===== src/rtl/uart_rx_fifo.sv =====
// uart_rx_fifo: oversampling UART receiver feeding a first-word fall-through FIFO.
//
// Ports:
//   clk        in   system clock, rising edge
//   reset      in   synchronous, active-high reset
//   rx         in   asynchronous serial line (idle high, LSB first)
//   data       out  FIFO head word (0 while empty)
//   valid      out  FIFO not empty
//   ready      in   consumer accepts head word when valid && ready
//   frame_err  out  one-cycle pulse on a bad (low) stop bit
//   parity_err out  one-cycle pulse on a parity mismatch (0 unless parity enabled)
//   overrun    out  one-cycle pulse when a good word is dropped on a full FIFO
//
// Build option: define UART_RX_PARITY_EN to receive a parity bit between the
// last data bit and the stop bit (even parity unless PARITY_ODD=1).
module uart_rx_fifo #(
  parameter int unsigned DATA_BITS  = 8,
  parameter int unsigned OVS        = 16,
  parameter int unsigned DIV        = 1,
  parameter int unsigned FIFO_DEPTH = 4,
  parameter int unsigned PARITY_ODD = 0
) (
  input  logic                 clk,
  input  logic                 reset,
  input  logic                 rx,
  output logic [DATA_BITS-1:0] data,
  output logic                 valid,
  input  logic                 ready,
  output logic                 frame_err,
  output logic                 parity_err,
  output logic                 overrun
);

  localparam int unsigned TICK_W = $clog2(OVS + 1);
  localparam int unsigned DIV_W  = $clog2(DIV + 1);
  localparam int unsigned BIT_W  = $clog2(DATA_BITS + 1);
  localparam int unsigned ADDR_W = $clog2(FIFO_DEPTH);
  localparam int unsigned PTR_W  = ADDR_W + 1;

  localparam logic [TICK_W-1:0] HALF_LAST = TICK_W'(OVS / 2 - 1);
  localparam logic [TICK_W-1:0] FULL_LAST = TICK_W'(OVS - 1);
  localparam logic [DIV_W-1:0]  DIV_LAST  = DIV_W'(DIV - 1);
  localparam logic [BIT_W-1:0]  BIT_LAST  = BIT_W'(DATA_BITS - 1);

  // Elaboration-time parameter legality checks
  if (DATA_BITS < 5 || DATA_BITS > 9) begin : g_bad_data_bits
    $error("uart_rx_fifo: DATA_BITS must be 5..9");
  end
  if (OVS < 8 || OVS > 32 || (OVS % 2) != 0) begin : g_bad_ovs
    $error("uart_rx_fifo: OVS must be even, 8..32");
  end
  if (DIV < 1) begin : g_bad_div
    $error("uart_rx_fifo: DIV must be at least 1");
  end
  if (FIFO_DEPTH < 2 || (FIFO_DEPTH & (FIFO_DEPTH - 1)) != 0) begin : g_bad_depth
    $error("uart_rx_fifo: FIFO_DEPTH must be a power of two >= 2");
  end
  if (PARITY_ODD > 1) begin : g_bad_parity
    $error("uart_rx_fifo: PARITY_ODD must be 0 or 1");
  end

  typedef enum logic [2:0] {
    S_IDLE,
    S_START,
    S_DATA,
`ifdef UART_RX_PARITY_EN
    S_PARITY,
`endif
    S_STOP,
    S_BREAK
  } state_t;

  state_t               state_q, state_d;
  logic                 rx_meta_q, rx_meta_d;
  logic                 rxs_q, rxs_d;
  logic [DIV_W-1:0]     div_cnt_q, div_cnt_d;
  logic [TICK_W-1:0]    tick_cnt_q, tick_cnt_d;
  logic [BIT_W-1:0]     bit_cnt_q, bit_cnt_d;
  logic [DATA_BITS-1:0] shreg_q, shreg_d;
  logic                 frame_err_q, frame_err_d;
  logic                 overrun_q, overrun_d;
  logic [PTR_W-1:0]     wr_ptr_q, wr_ptr_d;
  logic [PTR_W-1:0]     rd_ptr_q, rd_ptr_d;
  logic [DATA_BITS-1:0] mem_q [FIFO_DEPTH];
  logic [DATA_BITS-1:0] mem_d [FIFO_DEPTH];

  logic tick;
  logic push;
  logic pop;
  logic do_push;
  logic empty;
  logic full;
  logic par_bad;

`ifdef UART_RX_PARITY_EN
  logic par_q, par_d;
  logic parity_err_q, parity_err_d;
  // XOR of data and parity bit must equal PARITY_ODD
  assign par_bad = ((^shreg_q) ^ par_q) != 1'(PARITY_ODD);
`else
  assign par_bad = 1'b0;
`endif

  // Receiver next-state and datapath
  always_comb begin
    state_d     = state_q;
    rx_meta_d   = rx;
    rxs_d       = rx_meta_q;
    tick        = (div_cnt_q == DIV_LAST);
    div_cnt_d   = tick ? '0 : div_cnt_q + DIV_W'(1);
    tick_cnt_d  = tick_cnt_q;
    bit_cnt_d   = bit_cnt_q;
    shreg_d     = shreg_q;
    frame_err_d = 1'b0;
    push        = 1'b0;
`ifdef UART_RX_PARITY_EN
    par_d        = par_q;
    parity_err_d = 1'b0;
`endif
    case (state_q)
      S_IDLE: begin
        if (!rxs_q) begin
          state_d    = S_START;
          tick_cnt_d = '0;
          div_cnt_d  = '0;
        end
      end
      S_START: begin
        if (tick) begin
          if (tick_cnt_q == HALF_LAST) begin
            tick_cnt_d = '0;
            bit_cnt_d  = '0;
            state_d    = rxs_q ? S_IDLE : S_DATA;
          end else begin
            tick_cnt_d = tick_cnt_q + TICK_W'(1);
          end
        end
      end
      S_DATA: begin
        if (tick) begin
          if (tick_cnt_q == FULL_LAST) begin
            tick_cnt_d = '0;
            shreg_d    = {rxs_q, shreg_q[DATA_BITS-1:1]};
            if (bit_cnt_q == BIT_LAST) begin
`ifdef UART_RX_PARITY_EN
              state_d = S_PARITY;
`else
              state_d = S_STOP;
`endif
            end else begin
              bit_cnt_d = bit_cnt_q + BIT_W'(1);
            end
          end else begin
            tick_cnt_d = tick_cnt_q + TICK_W'(1);
          end
        end
      end
`ifdef UART_RX_PARITY_EN
      S_PARITY: begin
        if (tick) begin
          if (tick_cnt_q == FULL_LAST) begin
            tick_cnt_d = '0;
            par_d      = rxs_q;
            state_d    = S_STOP;
          end else begin
            tick_cnt_d = tick_cnt_q + TICK_W'(1);
          end
        end
      end
`endif
      S_STOP: begin
        if (tick) begin
          if (tick_cnt_q == FULL_LAST) begin
            tick_cnt_d = '0;
`ifdef UART_RX_PARITY_EN
            parity_err_d = par_bad;
`endif
            if (rxs_q) begin
              push    = !par_bad;
              state_d = S_IDLE;
            end else begin
              frame_err_d = 1'b1;
              state_d     = S_BREAK;
            end
          end else begin
            tick_cnt_d = tick_cnt_q + TICK_W'(1);
          end
        end
      end
      S_BREAK: begin
        if (rxs_q) state_d = S_IDLE;
      end
      default: state_d = S_IDLE;
    endcase
  end

  // FIFO: pointers carry one extra wrap bit to tell full from empty
  always_comb begin
    empty     = (wr_ptr_q == rd_ptr_q);
    full      = (wr_ptr_q[ADDR_W] != rd_ptr_q[ADDR_W]) &&
                (wr_ptr_q[ADDR_W-1:0] == rd_ptr_q[ADDR_W-1:0]);
    pop       = !empty && ready;
    do_push   = push && (!full || pop);
    overrun_d = push && full && !pop;
    wr_ptr_d  = wr_ptr_q + PTR_W'(do_push);
    rd_ptr_d  = rd_ptr_q + PTR_W'(pop);
    mem_d     = mem_q;
    if (do_push) mem_d[wr_ptr_q[ADDR_W-1:0]] = shreg_q;
  end

  always_ff @(posedge clk) begin
    if (reset) begin
      state_q     <= S_IDLE;
      rx_meta_q   <= 1'b1;
      rxs_q       <= 1'b1;
      div_cnt_q   <= '0;
      tick_cnt_q  <= '0;
      bit_cnt_q   <= '0;
      shreg_q     <= '0;
      frame_err_q <= 1'b0;
      overrun_q   <= 1'b0;
      wr_ptr_q    <= '0;
      rd_ptr_q    <= '0;
    end else begin
      state_q     <= state_d;
      rx_meta_q   <= rx_meta_d;
      rxs_q       <= rxs_d;
      div_cnt_q   <= div_cnt_d;
      tick_cnt_q  <= tick_cnt_d;
      bit_cnt_q   <= bit_cnt_d;
      shreg_q     <= shreg_d;
      frame_err_q <= frame_err_d;
      overrun_q   <= overrun_d;
      wr_ptr_q    <= wr_ptr_d;
      rd_ptr_q    <= rd_ptr_d;
    end
  end

  // Storage needs no reset: data is masked while the FIFO is empty
  always_ff @(posedge clk) begin
    mem_q <= mem_d;
  end

`ifdef UART_RX_PARITY_EN
  always_ff @(posedge clk) begin
    if (reset) begin
      par_q        <= 1'b0;
      parity_err_q <= 1'b0;
    end else begin
      par_q        <= par_d;
      parity_err_q <= parity_err_d;
    end
  end
  assign parity_err = parity_err_q;
`else
  assign parity_err = 1'b0;
`endif

  assign valid     = !empty;
  assign data      = empty ? '0 : mem_q[rd_ptr_q[ADDR_W-1:0]];
  assign frame_err = frame_err_q;
  assign overrun   = overrun_q;

endmodule


===== config.mk =====
export PLATFORM = asap7
export DESIGN_NAME = uart_rx_fifo
export DESIGN_NICKNAME = d
export VERILOG_FILES = /design/src/rtl/uart_rx_fifo.sv
export SDC_FILE = /design/constraint.sdc
export NUM_CORES = 1
export LEC_CHECK = 0
export ABC_AREA = 0
export BUFFER_PORTS_ARGS = -buffer_cell BUFx2_ASAP7_75t_R
export CAP_MARGIN = 20
export CORE_UTILIZATION = 55
export CORNER = TC
export DETAILED_ROUTE_END_ITERATION = 16
export PLACE_DENSITY = 0.77
export RECOVER_POWER = 50
export SYNTH_ARGS = -nofsm -noshare
export SYNTH_HDL_FRONTEND = slang
export SYNTH_SLANG_ARGS = --single-unit

===== constraint.sdc =====
# times in ps, capacitances in fF
create_clock -name clk -period 300 [get_ports clk]
set_input_delay 60 -clock clk [delete_from_list [all_inputs] [get_ports clk]]
set_output_delay 60 -clock clk [all_outputs]
set_load 3 [all_outputs]

===== asap7_excerpts/config.mk =====
# From asap7/config.mk (excerpt)
# The design's config.mk overrides what is set with ?=.
export DONT_USE_CELLS          = *x1p*_ASAP7* *xp*_ASAP7*
export DONT_USE_CELLS          += SDF* ICG*
export PLACE_DENSITY ?= 0.60
export MIN_ROUTING_LAYER       ?= M2
export MIN_CLK_ROUTING_LAYER   ?= M4
export MAX_ROUTING_LAYER       ?= M7

===== asap7_excerpts/tech.lef =====
# From asap7/lef/asap7_tech_1x_201209.lef (excerpt)
LAYER M1
  TYPE ROUTING ;
  DIRECTION VERTICAL ;
  PITCH 0.036 ;
  WIDTH 0.018 ;
END M1
LAYER M2
  TYPE ROUTING ;
  DIRECTION HORIZONTAL ;
  WIDTH 0.018 ;
  PITCH 0.045 0.036 ;
END M2
LAYER M3
  TYPE ROUTING ;
  DIRECTION VERTICAL ;
  PITCH 0.036 ;
  WIDTH 0.018 ;
END M3
LAYER M4
  TYPE ROUTING ;
  DIRECTION HORIZONTAL ;
  PITCH 0.048 ;
  WIDTH 0.024 ;
END M4
LAYER M5
  TYPE ROUTING ;
  DIRECTION VERTICAL ;
  PITCH 0.048 ;
  WIDTH 0.024 ;
END M5
LAYER M6
  TYPE ROUTING ;
  DIRECTION HORIZONTAL ;
  PITCH 0.064 ;
  WIDTH 0.032 ;
END M6
LAYER M7
  TYPE ROUTING ;
  DIRECTION VERTICAL ;
  PITCH 0.064 ;
  WIDTH 0.032 ;
  TYPE ROUTING ;
  DIRECTION VERTICAL ;
END M7
# From asap7/lef/asap7sc7p5t_28_R_1x_220121a.lef (excerpt)
SITE asap7sc7p5t
  CLASS CORE ;
  SIZE 0.054 BY 0.270 ;
END asap7sc7p5t

===== asap7_excerpts/setRC.tcl =====
# From asap7/setRC.tcl (excerpt)
# Resistance in kohm and capacitance in fF, per um of wire. Final timing uses extracted values instead.
set_layer_rc -layer M2 -resistance 4.62311E-02 -capacitance 1.84542E-01
set_layer_rc -layer M3 -resistance 3.63251E-02 -capacitance 1.53955E-01
set_layer_rc -layer M4 -resistance 2.03083E-02 -capacitance 1.89434E-01
set_layer_rc -layer M5 -resistance 1.93005E-02 -capacitance 1.71593E-01
set_layer_rc -layer M6 -resistance 1.18619E-02 -capacitance 1.76146E-01
set_layer_rc -layer M7 -resistance 1.25311E-02 -capacitance 1.47030E-01
set_wire_rc -signal -resistance 3.23151E-02 -capacitance 1.73323E-01
set_wire_rc -clock -resistance 5.13971E-02 -capacitance 1.44549E-01

===== asap7_excerpts/cells.lib =====
/* Parts of the Liberty data used for synthesis and timing (excerpt, values as in the source).
   Cells: for some kinds of gate, the type with the most instances after synthesis (run 1). Some
   cells of the worst setup path after synthesis (run 1) are included. Some of that path's arcs have
   their delay table, in full. All files have the units and conditions of the first. Everything else
   is left out. */
/* asap7/lib/NLDM/asap7sc7p5t_INVBUF_RVT_TT_nldm_220122.lib.gz */
library (asap7sc7p5t_INVBUF_RVT_TT_nldm_211120) {
  delay_model : table_lookup;
  capacitive_load_unit (1,ff);
  leakage_power_unit : "1pW";
  time_unit : "1ps";
  voltage_unit : "1V";
  nom_temperature : 25;
  nom_voltage : 0.7;
  operating_conditions (PVT_0P7V_25C) {
    process : 1;
    temperature : 25;
    voltage : 0.7;
  }
  cell (INVx1_ASAP7_75t_R) {
    area : 0.04374;
    leakage_power () {
      value : 51.1588;
    }
    pin (Y) {
      direction : output;
      function : "!A";
    }
    pin (A) {
      direction : input;
      capacitance : 0.619928;
    }
  }
}
/* asap7/lib/NLDM/asap7sc7p5t_SEQ_RVT_TT_nldm_220123.lib */
library (asap7sc7p5t_SEQ_RVT_TT_nldm_220123) {
  lu_table_template (delay_template_7x7) {
    variable_1 : input_net_transition;
    variable_2 : total_output_net_capacitance;
  }
  cell (DFFHQNx1_ASAP7_75t_R) {
    area : 0.2916;
    leakage_power () {
      value : 229.737;
    }
    pin (QN) {
      direction : output;
      function : "IQN";
      timing () {
        related_pin : "CLK";
        timing_sense : non_unate;
        timing_type : rising_edge;
        cell_fall (delay_template_7x7) {
          index_1 ("5, 10, 20, 40, 80, 160, 320");
          index_2 ("0.72, 1.44, 2.88, 5.76, 11.52, 23.04, 46.08");
          values ( \
            "45.3965, 50.6291, 58.9449, 71.3712, 92.0028, 130.155, 205.035", \
            "47.1353, 52.3665, 60.6831, 73.1098, 93.7363, 131.906, 206.78", \
            "50.4067, 55.6394, 63.9543, 76.3841, 97.0178, 135.181, 210.049", \
            "56.0443, 61.2689, 69.5821, 82.014, 102.663, 140.816, 215.688", \
            "63.7522, 69.0054, 77.3232, 89.7627, 110.403, 148.556, 223.446", \
            "74.2208, 79.4393, 87.7537, 100.194, 120.85, 159.017, 233.905", \
            "88.24, 93.4425, 101.744, 114.199, 134.848, 173.039, 247.907" \
          );
        }
      }
    }
    pin (CLK) {
      direction : input;
      capacitance : 0.474736;
    }
    pin (D) {
      direction : input;
      capacitance : 0.558822;
    }
    ff (IQN,IQNN) {
      clocked_on : "CLK";
      next_state : "!D";
    }
  }
}
/* asap7/lib/NLDM/asap7sc7p5t_SIMPLE_RVT_TT_nldm_211120.lib.gz */
library (asap7sc7p5t_SIMPLE_RVT_TT_nldm_211120) {
  lu_table_template (delay_template_7x7_x1) {
    variable_1 : input_net_transition;
    variable_2 : total_output_net_capacitance;
  }
  cell (AND2x4_ASAP7_75t_R) {
    area : 0.1458;
    pin (Y) {
      direction : output;
      function : "(A * B)";
      timing () {
        related_pin : "B";
        timing_sense : positive_unate;
        timing_type : combinational;
        cell_fall (delay_template_7x7_x1) {
          index_1 ("5, 10, 20, 40, 80, 160, 320");
          index_2 ("2.88, 5.76, 11.52, 23.04, 46.08, 92.16, 184.32");
          values ( \
            "18.3162, 21.3482, 26.6195, 36.3017, 55.1706, 92.8013, 167.824", \
            "19.9531, 23.0185, 28.2811, 37.9827, 56.8738, 94.4759, 169.524", \
            "23.5853, 26.6441, 31.7598, 41.4438, 60.4536, 98.0235, 173.079", \
            "29.9107, 33.0329, 38.357, 48.0821, 66.9339, 104.49, 179.53", \
            "38.7101, 42.114, 47.6299, 57.5061, 76.3985, 113.999, 188.973", \
            "51.1006, 54.7865, 60.7765, 70.838, 89.8479, 127.557, 202.445", \
            "68.4431, 72.7594, 79.2852, 89.8106, 108.917, 146.392, 221.453" \
          );
        }
      }
    }
    pin (A) {
      direction : input;
      capacitance : 1.02282;
    }
    pin (B) {
      direction : input;
      capacitance : 0.986417;
    }
  }
  cell (NAND2x1_ASAP7_75t_R) {
    area : 0.08748;
    leakage_power () {
      value : 91.2355;
    }
    pin (Y) {
      direction : output;
      function : "(!A) + (!B)";
    }
    pin (A) {
      direction : input;
      capacitance : 0.990183;
    }
    pin (B) {
      direction : input;
      capacitance : 0.990331;
    }
  }
}

* Use of the excerpt's cells after synthesis (run 1)
** Cells by type
- DFFHQNx1 :: count 62, area 18.079 sq um
- INVx1 :: count 39, area 1.706 sq um
- NAND2x1 :: count 36, area 3.149 sq um
- AND2x4 :: count 1, area 0.146 sq um
- other types (30) :: count 207, area 21.695 sq um
- all cells :: count 345, area 44.775 sq um

* Slew, load and delay along the worst setup path after synthesis (run 1)
Ideal clock, no wire load.
** Start of the path
- Kind :: reg2reg
- Launch clock arrival :: 0.0 ps
** Arcs
- DFFHQNx1 :: pins CLK -> QN, transitions rise -> fall, slew at the input 0.0 ps, load capacitance 3.33 fF, cell delay 59.1 ps
- OR4x2 :: pins D -> Y, transitions fall -> fall, slew at the input 37.8 ps, load capacitance 2.99 fF, cell delay 56.3 ps
- OR2x2 :: pins B -> Y, transitions fall -> fall, slew at the input 23.0 ps, load capacitance 1.20 fF, cell delay 27.7 ps
- BUFx6f :: pins A -> Y, transitions fall -> fall, slew at the input 10.6 ps, load capacitance 4.70 fF, cell delay 19.3 ps
- OR5x2 :: pins D -> Y, transitions fall -> fall, slew at the input 10.0 ps, load capacitance 3.75 fF, cell delay 63.8 ps
- BUFx6f :: pins A -> Y, transitions fall -> fall, slew at the input 28.9 ps, load capacitance 7.83 fF, cell delay 27.6 ps
- AND2x4 :: pins B -> Y, transitions fall -> fall, slew at the input 14.1 ps, load capacitance 1.13 fF, cell delay 19.6 ps
- AOI21x1 :: pins B -> Y, transitions fall -> rise, slew at the input 7.3 ps, load capacitance 0.56 fF, cell delay 10.3 ps
** End of the path
- Arrival :: 283.7 ps
- Required time :: 279.1 ps
- Slack :: -4.6 ps

==> results of run 1 <==
## stage by stage
stage	setup slack, ps	area [sq um]	instances	utilization
2_1_floorplan	0.780	44.8	345	-
3_3_place_gp	18.5	47.3	417	0.592
3_5_place_dp	13.3	47.3	417	0.592
4_1_cts	-25.0	50.3	439	0.630
5_1_grt	-36.6	51.8	443	0.649
6_report	-25.1	51.8	443	0.649
## critical path, stage by stage (launching register included)
cell and delay [ps]:
DFFHQNx2 76, XNOR2x2 54, NAND3x2 25, OA21x2 28
BUFx6f 17
## flip-flops by register name (all words and copies together) (netlist names)
register,flops
mem_q,32
shreg_q,8
tick_cnt_q,5
bit_cnt_q,4
rd_ptr_q,3
state_q,3
wr_ptr_q,3
frame_err,1
overrun,1
rx_meta_q,1
rxs_q,1
## synth_stat cells (all sizes together) (2+ instances only)
cell type and n:
AO21 6, OR2 6, DFFHQN 62, OR3 4
AND4 3, NOR3 2, AND2 36, XOR2 2
INV 39, OA21 17, OA211 27, OR5 6
OAI21 3, NOR2 5, OR4 2, AOI21 33
BUF 25, XNOR2 8, AND3 14, NAND2 36
## cell families after synthesis
kind of cell | Yosys count | synth area share
AO/OA/AOI/OAI | 92 | 0.237
XOR/XNOR | 10 | 0.0358
buffers and inverters | 64 | 0.0824
flip-flops | 62 | 0.404
other | 1 | 0.000977
AND/OR/NAND/NOR | 116 | 0.240
## power groups by stage
stage | Clock (mW) | Sequential (mW) | Combinational, mW
4_1_cts | 0.193 | 0.251 | 0.0616
5_1_grt | 0.201 | 0.251 | 0.0644
6_report | 0.192 | 0.251 | 0.0617
3_3_place_gp | 0 | 0.262 | 0.0607
2_1_floorplan | 0 | 0.263 | 0.0541
3_5_place_dp | 0 | 0.262 | 0.0615
## layer usage
layer,vias up,track usage,share of wire
M1,1207,-,-
M2,1595,0.165,0.39
M3,96,0.162,0.52
M4,20,0.0210,0.065
M5,0,0.0270,0.020
M6,0,0,0
M7,-,0,0
## layout make-up
cell class / instances / area [sq um] / area share
clock buffers: 13 / 1.57 / 0.0304
clock inverters: 3 / 0.248 / 0.00478
inverters: 39 / 1.74 / 0.0335
multi-input cells: 219 / 23.8 / 0.460
flip-flops and latches: 62 / 18.1 / 0.349
well taps: 66 / 1.92 / 0.0371
tie cells: 1 / 0.0437 / 0.000844
repair buffers: 40 / 4.36 / 0.0841
## worst max path at each step
stage / depth (start not counted) / start / to / slack (ps)
finish: 4 / rd_ptr_q[1] / data[5] / -25
global route: 4 / rd_ptr_q[1] / data[3] / -37
CTS: 5 / rd_ptr_q[1] / data[5] / -25
detailed placement: 6 / rd_ptr_q[1] / mem_q[4] / 13
global placement: 6 / rd_ptr_q[1] / mem_q[4] / 18
floorplan: 7 / tick_cnt_q[0] / mem_q[7] / 0.8
## cell usage in the layout (no fill, tap or decap), drive strengths merged, types with 3 or more instances in the layout
master / instances
OA21: 17
DFFHQN: 62
OR5: 6
BUF: 53
OA211: 27
AND4: 3
OR2: 6
NOR2: 5
NAND2: 36
OAI21: 3
INV: 42
OR3: 4
XNOR2: 8
AND3: 14
AO21: 6
AND2: 36
AOI21: 33
## timing repair
item / 4_1_cts / 5_1_grt
setup buffers: 5 / 1
endpoints found under the setup margin: 9 / 17
pin swaps: 1 / 1
cloned: 1 / 3
gates resized for setup: 17 / 29
==> results.txt, run 1 <==
Largest net degree at the start of global routing: 35
CTS sink count: 62
#FFs+latches synth: 62
Slew HR: 0.605
Die X: 11.0 um
Overall power: 0.505 mW
Detailed Route Iter0 Violations: 85
Critical path capture point type: primary output
# nets final: 376
Violated checks: setup timing
Area Overhead vs Synth: 15.7%
First-pass GRT wire length: 1210 um
Final setup viols: 15
Startpoint Class: flip-flop
Hold WC Path Type: input pin to flip-flop
Cell taking the most area after synthesis: DFFHQNx1
Fill cell count: 392
Synthesized area per cell: 0.130 sq um
Peak VDD IR: 0.00344 V
Count of final hold-check violations: 0
Via count: 2918
Drt via density: 6.59
Flop pwr share: 0.497
Top cells by area, synth: DFFHQNx1 40%, AOI21x1 8.6%, NAND2x1 7.0%
Max Root-Sink Buffers: 2
Count of pins over their slew limit: 0
WP data arrival: 265 ps
Comb power frac: 0.122
WL final: 759 um
DRC viols: 0
Final Skew: 5.72 ps
M3 Wirelength: 397 um
Slew @ Worst Pin: 127 ps
Crit Path Max Fanout: 5
R2r endpoint: mem_q[4]
Die area: 121 sq um
Placer Congestion: 0.540
DP HPWL: 527 um
Internal: 0.374 mW
RSZ-0062 raised after global routing: true
Total negative slack: -217 ps
Synth Cell Area: 44.8 sq um
CTS tree: built
Fmax: 3080 MHz
CP Class: flip-flop to primary output
R2R Setup Slk: -7 ps
Worst Path Required: 240 ps
Cts hold-fix bufs: 0
Sequential share of the synthesized area: 0.404
Sw Share: 0.260
Syn Nets: 349
Reg-to-Reg Start: rd_ptr_q[1]
Post-synth ARST share: 0
NetSw: 0.131 mW
Antenna-violating nets left: 0
Effective utilization at floorplan: 0.561
Inserted Diodes: 0
Core Footprint: 79.9 sq um
Synth Warn #: 1
Grt ovf: 0
Worst hold stages: 2
Cell count after synthesis: 345
Share of total power in the clock network: 0.380
Fraction of layout cells with a size suffix above 1: 0.451
IO Pins: 16
CTS Buf Count: 9
Setup WS post-layout: -25.1 ps
Final Hold Slack: 14.8 ps
Fin crit period: 325 ps
Chip height: 11.0 um
Site Rows: 33
Share of the synthesized area in the top cell type: 0.404
Outcome: finished with violations
Clock transition at path regs: 33 ps
Clock root buffer: BUFx2
PwrDens: 9740 mW/mm^2
H-tree levels: 3
Crit share post-route: 1.08
WL/cell: 1.71 um
Gr usage total: 0.0770
DRT Pass-1 Iters: 3
Synth unique cells: 34
P_leak: 58.8 nW
Prevailing post-synth register cell: DFFHQNx1
Max-cap viol count: 0
Hold Path End: rx_meta_q
M2 wire length: 297 um
Hold Startpoint: rx
Vias in the first global route: 2779
Port bufs: 14
Worst-Skew Late Latency: 63 ps
M4 wire length: 49 um
R2R cell count: 6
Power figures use the tool's default switching activity.
==> inputs of run 2 (changes only) <==
Settings changed: CTS_BUF_LIST set to BUFx4_ASAP7_75t_R BUFx8_ASAP7_75t_R, PLACE_DENSITY 0.77 to 0.75, SKIP_LAST_GASP set to 1.
Clock period 300 ps to 320 ps, I/O delays scaled along.
==> run 2 against run 1 <==
The run still ends with setup timing unresolved. First-iteration DRC count fell by 16%. Clock-buffer cell count is the same. Final area is 5.6% lower. Clock power decreased by 16%. Worst setup slack better by 17 ps. Sequential power shrank 6%. Combinational power down 7.0%. Critical path depth increased by 1. Die area did not move. Register-to-register slack better by 28 ps.
==> results.txt, run 2 (synthesis gave the netlist of run 1 again) <==
Outcome: finished with violations (unchanged)
Violated checks: setup timing (unchanged)
Final Hold Slack: 24.9 ps (was 14.8 ps)
CTS tree: built (unchanged)
RSZ-0062 raised after global routing: true (unchanged)
Setup WS post-layout: -7.95 ps (was -25.1 ps)
Commonest non-fill, non-tap cell in the layout: DFFHQNx1 (unchanged)
Total negative slack: -52.1 ps (was -217 ps)
Chip height: 11.0 um (unchanged)
IO Pins: 16 (unchanged)
DP Worst Slack: 31.5 ps (was 13.3 ps)
Share of total power in the clock network: 0.355 (was 0.380)
Peak VDD IR: 0.00235 V (was 0.00344 V)
Largest Register: mem_q (unchanged)
Overall power: 0.457 mW (was 0.505 mW)
Port bufs: 14 (unchanged)
M3 Use GR: 0.144 (was 0.162)
Grt ovf: 0 (unchanged)
M3 Wirelength: 335 um (was 397 um)
Fmax: 3050 MHz
Grt peak-use layer: M2 (unchanged)
Fraction of layout cells with a size suffix above 1: 0.397 (was 0.451)
Antenna-violating nets left: 0 (unchanged)
Max-cap viol count: 0 (unchanged)
Core Footprint: 79.9 sq um (unchanged)
Commonest cells after routing, fill and taps aside: 62 x DFFHQNx1, 38 x INVx1, 36 x NAND2x1 (was 61 x DFFHQNx1, 38 x INVx1, 33 x AND2x2, 33 x AOI21x1, 32 x NAND2x1)
Startpoint Class: flip-flop (unchanged)
Final Skew: 3.86 ps (was 5.72 ps)
DRT Pass-1 Iters: 3 (unchanged)
M2 wire length: 285 um (was 297 um)
Crit Path Max Fanout: 34 (was 5)
CTS Buf Count: 9 (unchanged)
M4 wire length: 43 um (was 49 um)
R2R Setup Slk: 21 ps (was -7 ps)
# nets final: 364 (was 376)
Hold WC Path Type: input pin to flip-flop (unchanged)
Clock root buffer: BUFx4 (was BUFx2)
Inserted Diodes: 0 (unchanged)
Detailed Route Iter0 Violations: 71 (was 85)
Fin crit period: 328 ps
Largest net degree at the start of global routing: 35 (unchanged)
First-pass GRT wire length: 1150 um (was 1210 um)
Core Util, Final: 0.612 (was 0.649)
H-tree levels: 3 (unchanged)
Max Root-Sink Buffers: 2 (unchanged)
Placer Congestion: 0.545 (was 0.540)
Critical path capture point type: primary output (unchanged)
Slew @ Worst Pin: 131 ps (was 127 ps)
Clock transition at path regs: 20 ps (was 33 ps)
Internal: 0.346 mW (was 0.374 mW)
DRC viols: 0 (unchanged)
Layout Cells excl Fill: 429 (was 443)
Count of final hold-check violations: 0 (unchanged)
Register Area: 18.1 sq um (about the same)
CP Class: flip-flop to primary output (unchanged)
P_leak: 51.3 nW (was 58.8 nW)
WL/cell: 1.59 um (was 1.71 um)
Number of flip-flops in the largest register: 32 (unchanged)
Cell area after layout: 48.9 sq um (was 51.8 sq um)
WP data arrival: 264 ps (was 265 ps)
Drt via density: 6.57 (was 6.59)
Via count: 2818 (was 2918)
Comb power frac: 0.126 (was 0.122)
Flop pwr share: 0.519 (was 0.497)
Fill cell count: 419 (was 392)
Vias in the first global route: 2619 (was 2779)
Gr usage total: 0.0729 (was 0.0770)
Area Overhead vs Synth: 9.25% (was 15.7%)
Cts hold-fix bufs: 0 (unchanged)
Final setup viols: 8 (was 15)
Count of pins over their slew limit: 0 (unchanged)
Global Route M4 Usage: 0.0191 (was 0.0210)
PwrDens: 9340 mW/mm^2 (was 9740 mW/mm^2)
Slew HR: 0.592 (was 0.605)
Multi-input gate area: 23.1 sq um (was 23.8 sq um)
Regs by FF count: mem_q (32), shreg_q (8), tick_cnt_q (5) (unchanged)
Die X: 11.0 um (unchanged)
Sw Share: 0.241 (was 0.260)
Worst-Skew Late Latency: 61 ps (was 63 ps)
CTS sink count: 62 (unchanged)
Site Rows: 33 (unchanged)
NetSw: 0.110 mW (was 0.131 mW)
DP HPWL: 505 um (was 527 um)
Crit share post-route: 1.02
Worst Path Required: 256 ps (was 240 ps)
Cells after DPL: 414 (was 417)
Post-DP Area: 47.0 sq um (was 47.3 sq um)
Effective utilization at floorplan: 0.561 (unchanged)
M2 usage: 0.161 (was 0.165)
WL final: 681 um (was 759 um)
Die area: 121 sq um (unchanged)
run 2: what timing repair did:
item	4_1_cts	5_1_grt
resized for setup	8	0
endpoints found under the setup margin	9	8
setup buffers	1	0
cloned	0	0
run 2: area by class of cell:
cell class,instances,area share
tie cells,1,0.000894
clock inverters,1,0.00119
clock buffers,13,0.0316
multi-input cells,218,0.472
well taps,66,0.0393
repair buffers,29,0.0501
flip-flops and latches,62,0.370
inverters,39,0.0352
run 2: path summary, 6_finish.rpt:
check / start / to / depth (start not counted)
max: rd_ptr_q[1] / data[6] / 5
min: rx / rx_meta_q / 2
max reg2reg: wr_ptr_q[2] / mem_q[27] / 6
min reg2reg: rx_meta_q / rxs_q / 1
run 2: power by group through the flow:
stage | sequential (mW) | combinational, mW | clock, mW
2_1_floorplan | 0.246 | 0.0507 | 0
3_3_place_gp | 0.246 | 0.0570 | 0
3_5_place_dp | 0.246 | 0.0574 | 0
4_1_cts | 0.237 | 0.0575 | 0.164
5_1_grt | 0.237 | 0.0602 | 0.171
6_report | 0.237 | 0.0574 | 0.162
run 2: critical path, cell delays in order (launching register included):
cell and delay [ps]:
DFFHQNx1 62, BUFx10 36, NAND2x1 12, OA211x2 37
OA21x2 24, BUFx2 23
run 2: layer usage:
layer  part of all wire  vias to the layer above
M2                 0.42                     1511
M4                0.063                       22
M1                    -                     1179
M7                    0                        -
M6                    0                        0
M5                0.025                        0
M3                 0.49                      106
==> inputs of run 3 (changes only) <==
Settings changed: PLACE_DENSITY 0.75 to not set, PLACE_DENSITY_LB_ADDON set to 0.1.
==> run 3 against run 2 <==
The run still ends with setup timing unresolved. Non-clock buffer count increased by 11. Maximum frequency increased by 0.68%. Sequential share of layout area decreased by 1.4 points. First-iteration DRC count decreased by 48%. Flip-flop and latch count unchanged. Final area increased by 3.9%. Sequential power about the same. Final cell count increased by 3.0%. Core utilization increased by 2.4 points. Clock power increased by 4%. Critical path depth increased by 1. Largest power group unchanged. Highest routed layer unchanged.
==> results.txt, run 3 (synthesis gave the netlist of run 1 again) <==
Outcome: finished with violations (unchanged)
Violated checks: setup timing (unchanged)
DRC viols: 0 (unchanged)
Slowest CP cell: DFFHQNx1 (unchanged)
Overall power: 0.461 mW (was 0.457 mW)
Most common cell on crit path: BUFx6f
DR top layer: M5 (unchanged)
Peak VDD IR: 0.00235 V (about the same)
Via count: 2885 (was 2818)
Commonest cells after routing, fill and taps aside: 62 x DFFHQNx1, 38 x INVx1, 35 x NAND2x1, 35 x AND2x2, 33 x AOI21x1 (was 62 x DFFHQNx1, 38 x INVx1, 36 x NAND2x1)
Crit Path Max Fanout: 8 (was 34)
CTS tree: built (unchanged)
Number of flip-flops in the largest register: 32 (unchanged)
H-tree levels: 3 (unchanged)
Commonest non-fill, non-tap cell in the layout: DFFHQNx1 (unchanged)
PwrDens: 9070 mW/mm^2 (was 9340 mW/mm^2)
Cells after DPL: 416 (was 414)
Final setup viols: 8 (unchanged)
Max-cap viol count: 0 (unchanged)
Area Overhead vs Synth: 13.5% (was 9.25%)
Antenna-violating nets left: 0 (unchanged)
P_leak: 56.5 nW (was 51.3 nW)
Layout Cells excl Fill: 442 (was 429)
Buf/Inv on CP: 3 (was 2)
Inserted Diodes: 0 (unchanged)
DRT Pass-1 Iters: 4 (was 3)
First-pass GRT wire length: 1230 um (was 1150 um)
CTS sink count: 62 (unchanged)
Crit share post-route: 1.02 (about the same)
Setup WS post-layout: -5.72 ps (was -7.95 ps)
Top delay family on crit path: buffers and inverters (was flip-flops)
Core Util, Final: 0.636 (was 0.612)
Largest Register: mem_q (unchanged)
Count of pins over their slew limit: 0 (unchanged)
Die X: 11.0 um (unchanged)
Gr usage total: 0.0778 (was 0.0729)
Die area: 121 sq um (unchanged)
Effective utilization at floorplan: 0.561 (unchanged)
Port bufs: 14 (unchanged)
Largest stage delay on the critical path: 63 ps (was 62 ps)
Total negative slack: -40.6 ps (was -52.1 ps)
Critical-path cell list: BUFx3 -> BUFx6f -> NAND2x1 -> OA211x2 -> OA21x2 -> BUFx6f (was BUFx10 -> NAND2x1 -> OA211x2 -> OA21x2 -> BUFx2)
WL/cell: 1.73 um (was 1.59 um)
Fmax: 3070 MHz (was 3050 MHz)
Largest net degree at the start of global routing: 35 (unchanged)
Detailed Route Iter0 Violations: 37 (was 71)
Critical path capture point type: primary output (unchanged)
# nets final: 375 (was 364)
Max Root-Sink Buffers: 2 (unchanged)
Post-DP Area: 47.3 sq um (was 47.0 sq um)
Worst-Skew Late Latency: 61 ps (about the same)
WL final: 763 um (was 681 um)
Grt ovf: 0 (unchanged)
DP HPWL: 532 um (was 505 um)
Fin crit period: 326 ps (was 328 ps)
Slew HR: 0.702 (was 0.592)
WP data arrival: 262 ps (was 264 ps)
IO Pins: 16 (unchanged)
Regs by FF count: mem_q (32), shreg_q (8), tick_cnt_q (5) (unchanged)
Drt via density: 6.53 (was 6.57)
M4 wire length: 39 um (was 43 um)
CTS Buf Count: 9 (unchanged)
RSZ-0062 raised after global routing: true (unchanged)
M3 Wirelength: 386 um (was 335 um)
Slew @ Worst Pin: 95.4 ps (was 131 ps)
Startpoint Class: flip-flop (unchanged)
Count of final hold-check violations: 0 (unchanged)
Hold WC Path Type: input pin to flip-flop (unchanged)
Site Rows: 33 (unchanged)
Cell area after layout: 50.8 sq um (was 48.9 sq um)
Placer Congestion: 0.547 (was 0.545)
Fraction of layout cells with a size suffix above 1: 0.418 (was 0.397)
Clock root buffer: BUFx4 (unchanged)
CP Class: flip-flop to primary output (unchanged)
Clock transition at path regs: 21 ps (was 20 ps)
Worst Path Required: 256 ps (about the same)
Vias in the first global route: 2722 (was 2619)
Final Skew: 3.52 ps (was 3.86 ps)
Core Footprint: 79.9 sq um (unchanged)
Chip height: 11.0 um (unchanged)
M2 wire length: 320 um (was 285 um)
## run 3: layout make-up
cell class / count / area [sq um]
Clock buffer: 13 / 1.47
Clock inverter: 3 / 0.219
Fill cell: 428 / 29.0
Inverter: 39 / 1.72
Multi-Input combinational cell: 218 / 23.1
Sequential cell: 62 / 18.1
Tap cell: 66 / 1.92
Tie cell: 1 / 0.0437
Timing Repair Buffer: 40 / 4.23
## run 3: through the flow
stage          setup slack, ps  hold slack [ps]
3_5_place_dp              25.3             47.2
4_1_cts                  -6.92             23.5
3_3_place_gp              33.5             46.7
6_report                 -5.72             24.8
2_1_floorplan             15.4             45.7
5_1_grt                  -13.9             22.2
## run 3: report_power, final
part | internal, mW | total [mW] | switching, mW
registers | 0.234 | 0.237 | 0.00222
logic | 0.0239 | 0.0571 | 0.0332
clock network | 0.0855 | 0.168 | 0.0820
## run 3: timing repair
| action | 4_1_cts | 5_1_grt |
|---|---|---|
| resized for setup | 8 | 24 |
| setup buffers | 2 | 5 |
| pin swaps | 0 | 2 |
| setup endpoints to repair | 9 | 8 |
| hold buffers | 0 | 0 |
| cloned | 0 | 3 |
## run 3: final timing paths
check	startpoint	to	slack (ps)	depth (start not counted)
worst max-delay path	rd_ptr_q[1]	data[7]	-6	6
worst min-delay path	rx	rx_meta_q	25	2
worst max register to register	wr_ptr_q[2]	mem_q[3]	18	7
worst min register to register	rx_meta_q	rxs_q	45	1
## run 3: worst register-to-register path: cells and delay by family, from the launching register on
kind	cells	stage delay, ps
DFF	1	58
buffers and inverters	2	63
AOI/OAI and AO/OA	1	23
and+or+nand+nor	3	120
xor gates and xnor gates	1	27
## run 3: routing by layer
layer,GRT usage,vias to the layer above
M1,-,1203
M2,0.177,1577
M4,0.0184,19
M6,0,0
M3,0.156,86
M7,0,-
M5,0.0276,0
